`src/rtl/counter_run_arbiter.sv`:
```
// counter_run_arbiter: round-robin sharing of one counter between NUM_REQ requesters.
// Each granted request loads a start value into the counter, enables it for a given
// number of cycles, then returns the final count, the requester id and an overflow flag.
module counter_run_arbiter #(
   parameter int unsigned NUM_REQ = 4,
   parameter int unsigned WIDTH   = 8,
   parameter int unsigned LEN_W   = 8,
   localparam int unsigned ID_W   = $clog2(NUM_REQ)
) (
   input  logic                     clk,
   input  logic                     rst,
   input  logic [NUM_REQ-1:0]       req_valid,
   output logic [NUM_REQ-1:0]       req_ready,
   input  logic [NUM_REQ*WIDTH-1:0] req_start,
   input  logic [NUM_REQ*LEN_W-1:0] req_len,
   output logic                     ctr_enable,
   output logic                     ctr_load,
   output logic [WIDTH-1:0]         ctr_load_value,
   input  logic [WIDTH-1:0]         ctr_count,
   input  logic                     ctr_overflow,
   output logic                     done_valid,
   input  logic                     done_ready,
   output logic [ID_W-1:0]          done_id,
   output logic [WIDTH-1:0]         done_count,
   output logic                     done_overflow,
   output logic                     busy
);

   typedef enum logic [1:0] {StIdle, StLoad, StRun, StDone} state_e;

   state_e           state_q;
   logic [ID_W-1:0]  rr_ptr_q;
   logic [ID_W-1:0]  id_q;
   logic [WIDTH-1:0] start_q;
   logic [WIDTH-1:0] count_q;
   logic [LEN_W-1:0] remain_q;
   logic             sticky_q;
   logic             first_q;
   logic             load_q;
   logic             enable_q;
   logic             valid_q;

   logic             grant_found;
   logic [ID_W-1:0]  grant_idx;
   logic [ID_W-1:0]  cand;

   // Round-robin scan starting at rr_ptr; the accept pulse is only offered in IDLE.
   always_comb begin
      grant_found = 1'b0;
      grant_idx   = '0;
      cand        = '0;
      req_ready   = '0;
      for (int unsigned i = 0; i < NUM_REQ; i++) begin
         cand = ID_W'((32'(rr_ptr_q) + i) % NUM_REQ);
         if (!grant_found && req_valid[cand]) begin
            grant_found = 1'b1;
            grant_idx   = cand;
         end
      end
      if (!rst && state_q == StIdle && grant_found) begin
         req_ready[grant_idx] = 1'b1;
      end
   end

   // Run sequencer: IDLE -> LOAD -> RUN -> DONE -> IDLE, with registered control outputs.
   always_ff @(posedge clk) begin
      if (rst) begin
         state_q  <= StIdle;
         rr_ptr_q <= '0;
         id_q     <= '0;
         start_q  <= '0;
         count_q  <= '0;
         remain_q <= '0;
         sticky_q <= 1'b0;
         first_q  <= 1'b0;
         load_q   <= 1'b0;
         enable_q <= 1'b0;
         valid_q  <= 1'b0;
      end else begin
         unique case (state_q)
            StIdle: begin
               if (grant_found) begin
                  id_q     <= grant_idx;
                  start_q  <= req_start[grant_idx*WIDTH +: WIDTH];
                  remain_q <= req_len[grant_idx*LEN_W +: LEN_W];
                  load_q   <= 1'b1;
                  state_q  <= StLoad;
               end
            end
            StLoad: begin
               load_q   <= 1'b0;
               sticky_q <= 1'b0;
               if (remain_q == '0) begin
                  valid_q <= 1'b1;
                  first_q <= 1'b1;
                  state_q <= StDone;
               end else begin
                  enable_q <= 1'b1;
                  state_q  <= StRun;
               end
            end
            StRun: begin
               if (ctr_overflow) sticky_q <= 1'b1;
               remain_q <= remain_q - 1'b1;
               if (remain_q == LEN_W'(1)) begin
                  enable_q <= 1'b0;
                  valid_q  <= 1'b1;
                  first_q  <= 1'b1;
                  state_q  <= StDone;
               end
            end
            StDone: begin
               first_q <= 1'b0;
               // The counter's last increment only becomes visible on the first DONE cycle.
               if (first_q) begin
                  count_q  <= ctr_count;
                  sticky_q <= sticky_q | ctr_overflow;
               end
               if (done_ready) begin
                  valid_q  <= 1'b0;
                  rr_ptr_q <= (id_q == ID_W'(NUM_REQ - 1)) ? '0 : id_q + 1'b1;
                  state_q  <= StIdle;
               end
            end
            default: state_q <= StIdle;
         endcase
      end
   end

   // Result fields: pass the counter through on the first DONE cycle, then hold the capture.
   always_comb begin
      done_count    = first_q ? ctr_count : count_q;
      done_overflow = valid_q & (sticky_q | (first_q & ctr_overflow));
   end

   assign ctr_load       = load_q;
   assign ctr_enable     = enable_q;
   assign ctr_load_value = start_q;
   assign done_valid     = valid_q;
   assign done_id        = id_q;
   assign busy           = (state_q != StIdle);

endmodule
```
`config.mk`:
```
export PLATFORM = ihp-sg13g2
export DESIGN_NAME = counter_run_arbiter
export DESIGN_NICKNAME = d
export VERILOG_FILES = /design/src/rtl/counter_run_arbiter.sv
export SDC_FILE = /design/constraint.sdc
export NUM_CORES = 1
export LEC_CHECK = 0
export ABC_CLOCK_PERIOD_IN_PS = 1300
export BUFFER_PORTS_ARGS = -buffer_cell sg13g2_buf_1
export CAP_MARGIN = 15
export CORE_UTILIZATION = 50
export CTS_BUF_LIST = sg13g2_buf_16
export DETAILED_ROUTE_END_ITERATION = 10
export GPL_TIMING_DRIVEN = 0
export HOLD_SLACK_MARGIN = 0.02
export PLACE_DENSITY_LB_ADDON = 0.2
export SYNTH_ARGS = -nofsm -noshare
export SYNTH_HDL_FRONTEND = slang
export SYNTH_SLANG_ARGS = --single-unit
```
`constraint.sdc`:
```
create_clock -name clk -period 1.3 [get_ports clk]
set_input_delay 0.13 -clock clk [delete_from_list [all_inputs] [get_ports clk]]
set_output_delay 0.13 -clock clk [all_outputs]
set_load 0.05 [all_outputs]
```
## Word level (Yosys, flattened, before mapping)

Index checks and enable logic that the tools add are counted.

- Logic and storage cells: 107
- Register bits after elaboration: 35
- Output and inout bits: 27

- Multiplexer cells: 41
- Bitwise operators: 4
- Magnitude comparators: 6
- Reduce and logical (&&, ||, !) cells: 26
- Add/sub/neg operators: 5
- Equal/unequal tests: 12
- Shift-type cells: 2

Operators by type and width:

| cell | count |
|---|---|
| $shiftx A32 B6 Y8 | 2 |
| $mux W1 | 18 |
| $mux W2 | 8 |
| $mux W8 | 2 |
| $pmux W8 S2 | 1 |
| $lt A2 B3 Y1 const B | 5 |
| $ne A2 B2 Y1 const B | 7 |
| $reduce_and A3 Y1 | 4 |
| $pmux W1 S3 | 3 |
| $bmux W1 S2 | 4 |
| $eq A8 B1 Y1 const B | 1 |
| $logic_not A8 Y1 | 1 |
| $pmux W2 S4 | 1 |
| $reduce_and A2 Y1 | 4 |
| $reduce_bool A2 Y1 | 4 |
| $sub A8 B1 Y8 const B | 1 |
| $eq A2 B2 Y1 const B | 3 |
| $logic_and A1 B1 Y1 | 6 |
| $add A2 B1 Y2 const B | 2 |
| $add A2 B2 Y2 const B | 2 |
| $logic_not A1 Y1 | 4 |
| $mux W4 | 1 |
| $pmux W1 S2 | 2 |
| $reduce_and A4 Y1 | 1 |
| 7 further kinds | 9 |

## Logic depth before layout (Yosys ltp)

Gate-level depths: netlist of run 1.

- Depth after elaboration: 17
- Gate-level depth with buffers: 8
- Depth with buffers taken out: 6

## Worst setup path before layout of run 1

No wires, ideal clock.

- Kind: flip-flop to output port
- From: register rr_ptr_q[1]
- To: output req_ready[1]
- Buffers on the path: 2
- Cell stages (with the launch flop): 7
- Arrival time: 1,302 ps
- Path slack: -132 ps
- Path through: dfrbpq_1 buf_8 a21o_1 a221oi_1 buf_2 inv_1 nor3_1

- Cells in the longest elaborated chain, start to end: 17
- Elaborated cells between the ends (all ways): 32
- Classes of those cells: add/sub: 3; order compare: 2; mux: 19; reduce/logical: 8

RTL lines:

| what | RTL line | RTL |
|---|---|---|
| from (decl) | 32 | `logic [ID_W-1:0] rr_ptr_q;` |
| from (signal assigned) | 121 | `rr_ptr_q <= (id_q == ID_W'(NUM_REQ - 1)) ? '0 : id_q + 1'b1;` |
| parallel branches: the longest is 16 deep, another holds $lt A2 B3 Y1 | n/a |  |
| $mux W4 (*) | 60 | `if (!rst && state_q == StIdle && grant_found) begin` |
| to (decl) | 13 | `output logic [NUM_REQ-1:0] req_ready,` |

Mark *: on every way between the ends. The select of a mux whose other input is x is not followed.

## Final worst setup path of run 1

- From: register rr_ptr_q[1]
- To: register start_q[6] (netlist: ctr_load_value[6])

- Cells in the longest elaborated chain, start to end: 13
- Elaborated cells between the ends (all ways): 27
- Classes of those cells: add/sub: 3; shift: 1; mux: 16; reduce/logical: 7

RTL lines:

| what | RTL line | RTL |
|---|---|---|
| parallel branches: the longest is 13 deep, another holds $add A2 B1 Y2 | n/a |  |
| to (signal assigned) | 84 | `start_q <= req_start[grant_idx*WIDTH +: WIDTH];` |
| to (decl) | 34 | `logic [WIDTH-1:0] start_q;` |

Several ways; the timed one is not identified. The select of a mux whose other input is x is not followed.
A chain may end at the register's enable or synchronous reset.

==> summary.md, run 1 <==
| Metric | Value |
|---|---|
| Crit. path cell count | 9 |
| Most frequent cells in the layout | buf_1 (139), tiehi (35), a221oi_1 (33), dfrbpq_1 (33), nor2_1 (27) |
| Antenna diodes | 0 |
| Leak | 165 nW |
| Final WS setup | -0.0821 ns |
| Setup crit start kind | register |
| Setup crit end kind | register |
| Synth area leader | dfrbpq_1 |
| Wirelength per Cell | 26.6 um |
| Number of vias per cell | 5.80 |
| Number of library cell types mapped by synthesis | 28 |
| Period minus WS final | 1.38 ns |
| Inst Count DP | 446 |
| Final Max Tran Viols | 0 |
| Vias in the first global route | 2,768 |
| Commonest non-fill, non-tap cell in the layout | buf_1 |
| H-tree Lvls | 3 |
| TritonRoute pass-1 iters | 4 |
| Core outline area | 8450 um2 |
| Slowest stage delay, CP | 0.20 ns |
| Critical Path Fanout Max | 7 |
| Max_cap viols | 0 |
| Iter 0 DRT Violations | 247 |
| Routed Antenna Nets | 0 |
| Ys Warns | 1 |
| Slew Limit Headroom | 90.5% |
| Nets | 572 |
| Cell row count | 24 |
| Xor/xnor share of the synthesized area | 0.661% |
| Non-Filler Instances | 495 |
| Placement-stage cell area | 5540 um2 |
| Crit-path cells | buf_8, buf_16, a21o_1, a221oi_1, buf_2, buf_8, buf_8, a221oi_1, a221oi_1 |
| Dpl hpwl | 9.25 mm |
| Clock Path Buffers | 2 |
| Bufs and invs on worst path | 5 |
| Hold depth | 3 |
| Max-fanout violation count | 0 |
| Final instance area | 6730 um2 |
| Multiplexer area fraction after synthesis | 9.09% |
| Final core utilization | 79.7% |
| GP Congestion | 0.576 |
| Max Clk Rate | 0.724 GHz |
| CTS Hold Bufs | 0 |
| Family with the most delay on the worst path | compound AO/OA/AOI/OAI gates |
| Hold WC Path Type | in2reg |
| Final setup fails | 9 |
| Failing checks | setup timing |
| Clock Latency Late Sink | 0.16 ns |
| Top Ports | 107 |
| CP arrival | 1.38 ns |
| Outcome | finished with violations |
| Die height | 129 um |
| CP required | 1.30 ns |
| Final hold violations | 0 |
| P per Cell Area | 678 nW/um2 |
| Worst reg2reg path depth | 9 |
| Root buffer cell | buf_16 |
| Die area | 16,600 um2 |
| Synthesized area | 4390 um2 |
| Slowest-stage cell, CP | a221oi_1 |
| Synth Instances | 291 |
| Sequential-to-total area share from yosys stat | 39.1% |
| Remaining DRCs | 0 |
| Area Overhead vs Synth | 53.3% |
| CTS tree | done |
| Final worst path period share | 106% |
| Clk sinks | 35 |
| Total power | 4.56 mW |
| Largest family of logic cells by synthesized area | compound AO/OA/AOI/OAI gates |
| Area contributors post-synth | dfrbpq_1 (39%), a221oi_1 (11%), mux2_1 (9.1%) |
| Average cell area after synthesis | 15.1 um2 |
| Skew final | 0.00243 ns |
| Post-synth top area share | 39.1% |
| Initial Utilization | 52.0% |
| Drt total wl | 13.2 mm |
| Worst vdd ir | 0.00647 V |
| Initial antenna violation count | 0 |
| Clk pin slew, worst setup/hold paths | 0.02 ns |
| Tot GR Track Use | 10.7% |
| Tapcells | 0 |
| CTS buffer count | 9 |
| First-pass GRT wire length | 19.0 mm |
| RSZ-0062 raised after global routing | yes |
| Synthesis-stage register bit count | 35 |
| Via count | 2,871 |
| Share of cells above drive strength 1 | 14.5% |
| Slew @ Worst Pin | 0.237 ns |
| PortBufs | 104 |
| Post-synthesis simple-gate area fraction | 21.3% |
| Largest net degree at the start of global routing | 9 |
| Crit path kind | reg2reg |
| Global route overflow | 0 |
| Chip Width | 129 um |
| Complex-gate fraction of the synthesized area | 21.6% |
## path summary, 6_finish.rpt
check	startpoint	to	slack, ns
max	rr_ptr_q[1]$_SDFFE_PP0P_	ctr_load_value[6]$_SDFFE_PP0P_	-0.08
min	req_len[0]	remain_q[0]$_SDFFE_PP0P_	0.22
max reg2reg	rr_ptr_q[1]$_SDFFE_PP0P_	ctr_load_value[6]$_SDFFE_PP0P_	-0.08
min reg2reg	ctr_load$_SDFFE_PP0P_	ctr_load$_SDFFE_PP0P_	0.30
## area by class of cell
cell class,instances,area (um2)
plain buffers,19,278
clock buffers,9,408
clock inverters,5,27.2
fillers,348,1720
inverters,21,142
multi-input cells,214,2380
flip-flops and latches,35,1720
tie cells,35,254
repair buffers,157,1520
## kinds of logic after synthesis
family / count (synthesis)
xor gates and xnor gates: 2
muxes: 22
AOI/OAI and AO/OA: 81
and+or+nand+nor: 109
other: 1
buffers and inverters: 41
DFF: 35
## routing by layer
layer   track usage (%)  routed length [um]
Metal2             29.3                6980
Metal3             15.2                5270
Metal4                0                 909
Metal5                0                   0
## where the power goes
| part | switching, mW | internal [mW] |
|---|---|---|
| registers | 0.0972 | 1.70 |
| logic | 0.786 | 0.575 |
| clock network | 0.394 | 1.02 |
| total | 1.28 | 3.29 |
## flip-flops by register name, indices dropped and copies added, names as in the netlist
name,cells
remain_q,8
done_id,2
ctr_load,1
done_valid,1
ctr_load_value,8
first_q,1
sticky_q,1
rr_ptr_q,2
count_q,8
state_q,2
ctr_enable,1
## through the flow
stage | TNS (ns) | setup WS (ns) | hold slack, ns
after floorplan | -0.0299 | -0.0299 | 0.291
after global placement | -1.02 | -0.147 | 0.291
after detailed placement | -6.12 | -0.450 | 0.295
after CTS | -0.687 | -0.125 | 0.204
after global routing | -1.86 | -0.154 | 0.221
final | -0.296 | -0.0821 | 0.220
## cells in the mapped netlist
cell type  number
buf_8           2
nor3_1         20
and3_1          2
nor2_2          1
or4_1           1
a21oi_1        22
nand3_1         7
nor2b_1         7
inv_2           1
nand2b_1       14
buf_16          1
buf_2           5
buf_1          10
xnor2_1         2
dfrbpq_1       35
buf_4           2
a21oi_2         1
a22oi_1         2
o21ai_1        16
nor2_1         29
nor4_2          2
mux2_1         22
or2_1           4
tiehi           1
nand2_1        22
a221oi_1       33
inv_1          20
a21o_1          7
## worst register-to-register path, stage delays in order (launching register included)
cell and delay, ns:
dfrbpq_2 0.19, buf_8 0.08, buf_16 0.07, a21o_1 0.10, a221oi_1 0.18, buf_2 0.15, buf_8 0.08, buf_8 0.08
a221oi_1 0.10, a221oi_1 0.20
## repair_timing
item / in CTS / in global routing
pin swaps: 12 / 28
setup endpoints to repair: 27 / 28
resized for setup: 52 / 28
setup buffers: 24 / 16
Power figures use the tool's default switching activity.
==> inputs of run 2 (changes only) <==
--- a/config.mk
+++ b/config.mk
@@ -6,8 +6,9 @@
 export NUM_CORES = 1
 export LEC_CHECK = 0
 export ABC_CLOCK_PERIOD_IN_PS = 1300
-export BUFFER_PORTS_ARGS = -buffer_cell sg13g2_buf_1
+export BUFFER_PORTS_ARGS = -buffer_cell sg13g2_buf_2
 export CAP_MARGIN = 15
+export CORE_MARGIN = 20
 export CORE_UTILIZATION = 50
 export CTS_BUF_LIST = sg13g2_buf_16
 export DETAILED_ROUTE_END_ITERATION = 10
@@ -17,3 +18,4 @@
 export SYNTH_ARGS = -nofsm -noshare
 export SYNTH_HDL_FRONTEND = slang
 export SYNTH_SLANG_ARGS = --single-unit
+export TNS_END_PERCENT = 30
==> run 2 against run 1 <==
The run still ends with setup timing unresolved. Critical path depth did not move. Cell count fell by 1.6%. Combinational power barely moved. Largest cell class unchanged.
==> summary.md, run 2 (synthesized netlist as in run 1, its figures left out) <==
| Metric | Value |
|---|---|
| Setup crit end kind | primary output |
| Max-fanout violation count | 0 |
| Skew final | 0.00214 ns |
| Final hold violations | 0 |
| Placement-stage cell area | 5710 um2 |
| Register Area | 1720 um2 |
| Worst vdd ir | 0.00694 V |
| Commonest non-fill, non-tap cell in the layout | buf_2 |
| Die height | 134 um |
| Slew Limit Headroom | 90.2% |
| Metal3 wire len | 5.54 mm |
| Nets | 564 |
| Final instance area | 6750 um2 |
| CP required | 1.17 ns |
| DRT Metal2 WL | 6.82 mm |
| Antenna diodes | 0 |
| Multi-input logic area | 2380 um2 |
| Root buffer cell | buf_16 |
| Final WS setup | -0.0635 ns |
| First-pass GRT wire length | 19.1 mm |
| Slowest stage delay, CP | 0.18 ns |
| TritonRoute pass-1 iters | 4 |
| Final setup fails | 10 |
| Tapcells | 0 |
| Final worst path period share | 105% |
| CTS tree | done |
| PortBufs | 104 |
| Tot GR Track Use | 9.73% |
| Max Clk Rate | 0.733 GHz |
| Global route overflow | 0 |
| Cell row count | 24 |
| Max_cap viols | 0 |
| Initial Utilization | 52.0% |
| Remaining DRCs | 0 |
| Outcome | finished with violations |
| Period minus WS final | 1.36 ns |
| Critical Path Fanout Max | 6 |
| CP arrival | 1.23 ns |
| Most frequent cells in the layout | buf_2 (112), buf_1 (36), tiehi (35), a221oi_1 (33), dfrbpq_1 (33) |
| Setup crit start kind | register |
| RSZ-0062 raised after global routing | yes |
| Slew @ Worst Pin | 0.246 ns |
| Drt total wl | 13.1 mm |
| FF-to-FF setup slack | -0.06 ns |
| Area Overhead vs Synth | 53.8% |
| Routed Antenna Nets | 0 |
| Leak | 169 nW |
| Metal4 WL | 726 um |
| P per Cell Area | 675 nW/um2 |
| Crit-path cells | buf_8, buf_16, a21o_1, a221oi_1, buf_2, buf_8, inv_4, nor3_2, buf_8 |
| Clk pin slew, worst setup/hold paths | 0.02 ns |
| Failing checks | setup timing |
| Slowest-stage cell, CP | dfrbpq_2 |
| Cell repeated most along the worst path | buf_8 |
| Iter 0 DRT Violations | 168 |
| Largest net degree at the start of global routing | 9 |
| Post-place setup slack | -0.376 ns |
| H-tree Lvls | 3 |
| Filler Cells Inserted | 340 |
| Die area | 17,900 um2 |
| Total power | 4.56 mW |
| Clock Latency Late Sink | 0.16 ns |
| GP Congestion | 0.621 |
| Top Ports | 107 |
| Wirelength per Cell | 26.9 um |
| Clk sinks | 35 |
| Vias in the first global route | 2,843 |
| Via count | 2,843 |
| Core outline area | 8450 um2 |
| Hold WC Path Type | in2reg |
| Bufs and invs on worst path | 6 |
| Crit path kind | reg2out |
| Dpl hpwl | 9.52 mm |
| Number of vias per cell | 5.84 |
| CTS buffer count | 9 |
| Clock Path Buffers | 2 |
| Initial antenna violation count | 0 |
| Share of cells above drive strength 1 | 34.1% |
| Final Max Tran Viols | 0 |
| Family with the most delay on the worst path | buffers and inverters |
| Chip Width | 134 um |
| Top sig layer | Metal4 |
-- run 2: worst register-to-register path: stages (launching register included) --
cell      delay, ns
dfrbpq_2       0.18
buf_1          0.07
buf_1          0.07
nand2_1        0.04
a221oi_1       0.11
nor2_2         0.15
buf_2          0.14
buf_2          0.15
nand2_1        0.10
a221oi_1       0.18
-- run 2: power breakdown --
part | internal (mW) | switching [mW]
clock | 1.02 | 0.391
sequential | 1.70 | 0.0985
combinational | 0.590 | 0.765
total | 3.30 | 1.25
-- run 2: final cells by class --
| cell class | instances | share of cell area [%] |
|---|---|---|
| tie | 35 | 3.76 |
| clock buffer | 9 | 6.05 |
| buffer | 19 | 4.03 |
| sequential | 35 | 25.4 |
| timing repair buffer | 149 | 23.0 |
| clock inverter | 5 | 0.403 |
| multi-input combinational | 214 | 35.2 |
| inverter | 21 | 2.10 |
-- run 2: routing by layer --
metal	vias up	track usage, %
Metal4	0	0
Metal1	1444	-
Metal2	1280	25.6
Metal3	119	14.7
Metal5	-	0
-- run 2: through the flow --
stage          utilization, %  hold slack, ns  instances  TNS, ns
2_1_floorplan               -           0.291        325   -0.183
3_3_place_gp             66.2           0.294        429   -0.248
3_5_place_dp             67.6           0.298        446    -5.64
4_1_cts                  77.5           0.210        475   -0.445
5_1_grt                  79.9           0.223        487    -1.68
6_report                 79.9           0.213        487   -0.254
-- run 2: repair_timing --
action / in CTS / in global routing
setup buffers: 15 / 13
hold buffers: 0 / 0
pin swaps: 15 / 18
endpoints found under the setup margin: 26 / 26
gates resized for setup: 43 / 23
cloned: 0 / 0
-- run 2: worst paths after layout --
path,start,to,depth (start not counted)
setup reg to reg,rr_ptr_q[1]$_SDFFE_PP0P_,remain_q[2]$_SDFFE_PP0P_,9
hold reg to reg,ctr_load$_SDFFE_PP0P_,ctr_load$_SDFFE_PP0P_,2
hold / removal,req_len[9],remain_q[1]$_SDFFE_PP0P_,3
setup / recovery,rr_ptr_q[1]$_SDFFE_PP0P_,req_ready[1],9
==> inputs of run 3 (changes only) <==
--- a/config.mk
+++ b/config.mk
@@ -6,12 +6,12 @@
 export NUM_CORES = 1
 export LEC_CHECK = 0
 export ABC_CLOCK_PERIOD_IN_PS = 1300
-export BUFFER_PORTS_ARGS = -buffer_cell sg13g2_buf_2
 export CAP_MARGIN = 15
 export CORE_MARGIN = 20
 export CORE_UTILIZATION = 50
 export CTS_BUF_LIST = sg13g2_buf_16
 export DETAILED_ROUTE_END_ITERATION = 10
+export DONT_BUFFER_PORTS = 1
 export GPL_TIMING_DRIVEN = 0
 export HOLD_SLACK_MARGIN = 0.02
 export PLACE_DENSITY_LB_ADDON = 0.2
==> run 3 against run 2 <==
The run still ends with setup timing unresolved. Wire length shrank 11%. Global-route usage is 0.70 points lower. Die area did not move. Flip-flop and latch count did not move. Utilization shrank 14 points. Register-to-register slack worse by 0.08 ns. Combinational power fell by 28%. Critical path depth shrank 1. Clock power barely moved. Via count shrank 17%. Worst setup slack worse by 0.12 ns. Total power down 5.4%. Critical path type unchanged. Largest power group unchanged.
==> summary.md, run 3 (synthesized netlist as in run 1, its figures left out) <==
| Metric | Value |
|---|---|
| Tot GR Track Use | 9.03% |
| Clock Path Buffers | 2 |
| Skew final | 0.00522 ns |
| Root buffer cell | buf_16 |
| Failing checks | setup timing |
| Slowest stage delay, CP | 0.30 ns |
| Cell row count | 24 |
| CP required | 1.17 ns |
| Most frequent cells in the layout | tiehi (35), a221oi_1 (33), dfrbpq_1 (32), buf_1 (28), nor2_1 (27) |
| Crit path kind | reg2out |
| Initial antenna violation count | 0 |
| Bufs and invs on worst path | 5 |
| Cell repeated most along the worst path | buf_8 |
| Nets | 448 |
| Antenna diodes | 0 |
| CTS tree | done |
| Slew @ Worst Pin | 0.452 ns |
| Global route overflow | 0 |
| Die area | 17,900 um2 |
| Clk pin slew, worst setup/hold paths | 0.02 ns |
| Initial Utilization | 52.0% |
| Tapcells | 0 |
| Max Clk Rate | 0.674 GHz |
| Multi-input logic area | 2370 um2 |
| GR Util Metal2 | 22.8% |
| H-tree Lvls | 3 |
| Max_cap viols | 0 |
| Vias in the first global route | 2,382 |
| Slew Limit Headroom | 82.0% |
| Leak | 217 nW |
| Via count | 2,371 |
| Setup crit end kind | primary output |
| Family with the most delay on the worst path | buffers and inverters |
| Final hold violations | 0 |
| Final core utilization | 66.3% |
| Setup crit start kind | register |
| Clk sinks | 35 |
| Clock Latency Late Sink | 0.16 ns |
| Number of vias per cell | 6.39 |
| CTS Hold Bufs | 0 |
| GP Congestion | 0.629 |
| Share of cells above drive strength 1 | 15.4% |
| Filler Cells Inserted | 424 |
| Hold WC Path Type | in2reg |
| Period minus WS final | 1.48 ns |
| Area Overhead vs Synth | 27.5% |
| Top Ports | 107 |
| Crit-path cells | buf_8, buf_16, a21o_1, a221oi_1, buf_2, buf_8, inv_4, nor3_2 |
| Chip Width | 134 um |
| Largest net degree at the start of global routing | 9 |
| Commonest non-fill, non-tap cell in the layout | tiehi |
| Final worst path period share | 114% |
| First-pass GRT wire length | 17.1 mm |
| Routed Antenna Nets | 0 |
| Hold Path Origin | req_len[5] |
| Final Max Tran Viols | 0 |
| Final WS setup | -0.184 ns |
| CP arrival | 1.35 ns |
| RSZ-0062 raised after global routing | yes |
| Iter 0 DRT Violations | 169 |
| RR Startpoint | rr_ptr_q[1]$_SDFFE_PP0P_ |
| GRT Max-Usage Layer | Metal2 |
| Slowest-stage cell, CP | nor3_2 |
| CP startpoint | rr_ptr_q[1]$_SDFFE_PP0P_ |
| Outcome | finished with violations |
| Register Area | 1720 um2 |
| Core outline area | 8450 um2 |
| Total power | 4.31 mW |
| Worst vdd ir | 0.00976 V |
| Final setup fails | 12 |
| Critical Path Fanout Max | 5 |
| PortBufs | 0 |
| Metal3 usage | 14.4% |
| Wirelength per Cell | 31.4 um |
| P per Cell Area | 770 nW/um2 |
| Metal4 usage in global routing | 0% |
| Remaining DRCs | 0 |
| Die height | 134 um |
| Dpl hpwl | 9.08 mm |
| Drt total wl | 11.7 mm |
| CTS buffer count | 9 |
| TritonRoute pass-1 iters | 4 |
| Max-fanout violation count | 0 |
==> run 3: changes by cell type in the layout (fill, tap and decap cells not counted), moves of 2 or more <==
cell | previous run | this run
nand2_2 | 3 | 1
buf_2 | 112 | 9
nand2_1 | 19 | 21
buf_1 | 36 | 28
buf_8 | 15 | 10
==> run 3: stage by stage <==
| stage | TNS, ns | cell area [um2] | setup WS (ns) | hold slack [ns] | instances |
|---|---|---|---|---|---|
| 3_3_place_gp | -1.11 | 4640 | -0.333 | 0.300 | 325 |
| 4_1_cts | -0.961 | 5550 | -0.198 | 0.132 | 368 |
| 2_1_floorplan | -0.183 | 4640 | -0.125 | 0.291 | 325 |
| 6_report | -1.15 | 5600 | -0.184 | 0.145 | 371 |
| 3_5_place_dp | -6.80 | 4770 | -0.622 | 0.306 | 342 |
| 5_1_grt | -2.68 | 5600 | -0.251 | 0.144 | 371 |
==> run 3: power breakdown <==
| group | internal [mW] | switching, mW | total, mW |
|---|---|---|---|
| sequential | 1.70 | 0.230 | 1.93 |
| clock | 1.02 | 0.387 | 1.40 |
| combinational | 0.416 | 0.562 | 0.978 |
| total | 3.13 | 1.18 | 4.31 |
==> run 3: routing by layer <==
| layer | wire, um | up-vias |
|---|---|---|
| Metal5 | 0 | - |
| Metal4 | 298 | 0 |
| Metal3 | 5240 | 63 |
| Metal2 | 6120 | 1095 |
| Metal1 | - | 1213 |
==> run 3: timing repair <==
action	in CTS	in global routing
setup buffers	14	4
gates resized for setup	49	9
endpoints found under the setup margin	27	26
cloned	0	0
pin swaps	14	12
==> run 3: cell type report <==
type / count / share of cell area [%]
Clock buffer: 9 / 7.29
Timing Repair Buffer: 34 / 7.81
Clock inverter: 5 / 0.486
Tie cell: 35 / 4.54
Multi-Input combinational cell: 214 / 42.3
Sequential cell: 35 / 30.7
Inverter: 21 / 2.40
Buffer: 18 / 4.44
==> run 3: final timing paths <==
check / end / slack (ns) / cells past startpoint
setup / recovery: req_ready[1] / -0.18 / 8
hold / removal: remain_q[5]$_SDFFE_PP0P_ / 0.15 / 2
setup reg to reg: ctr_load_value[2]$_SDFFE_PP0P_ / -0.14 / 10
hold reg to reg: count_q[1]$_SDFFE_PP0P_ / 0.31 / 2
==> run 3: worst register-to-register path, stage by stage (launching register included) <==
cell      delay, ns
dfrbpq_2       0.18
buf_8          0.08
buf_16         0.07
a21o_1         0.10
a221oi_1       0.20
buf_2          0.15
buf_8          0.08
buf_1          0.08
buf_8          0.09
a221oi_1       0.08
a221oi_1       0.16
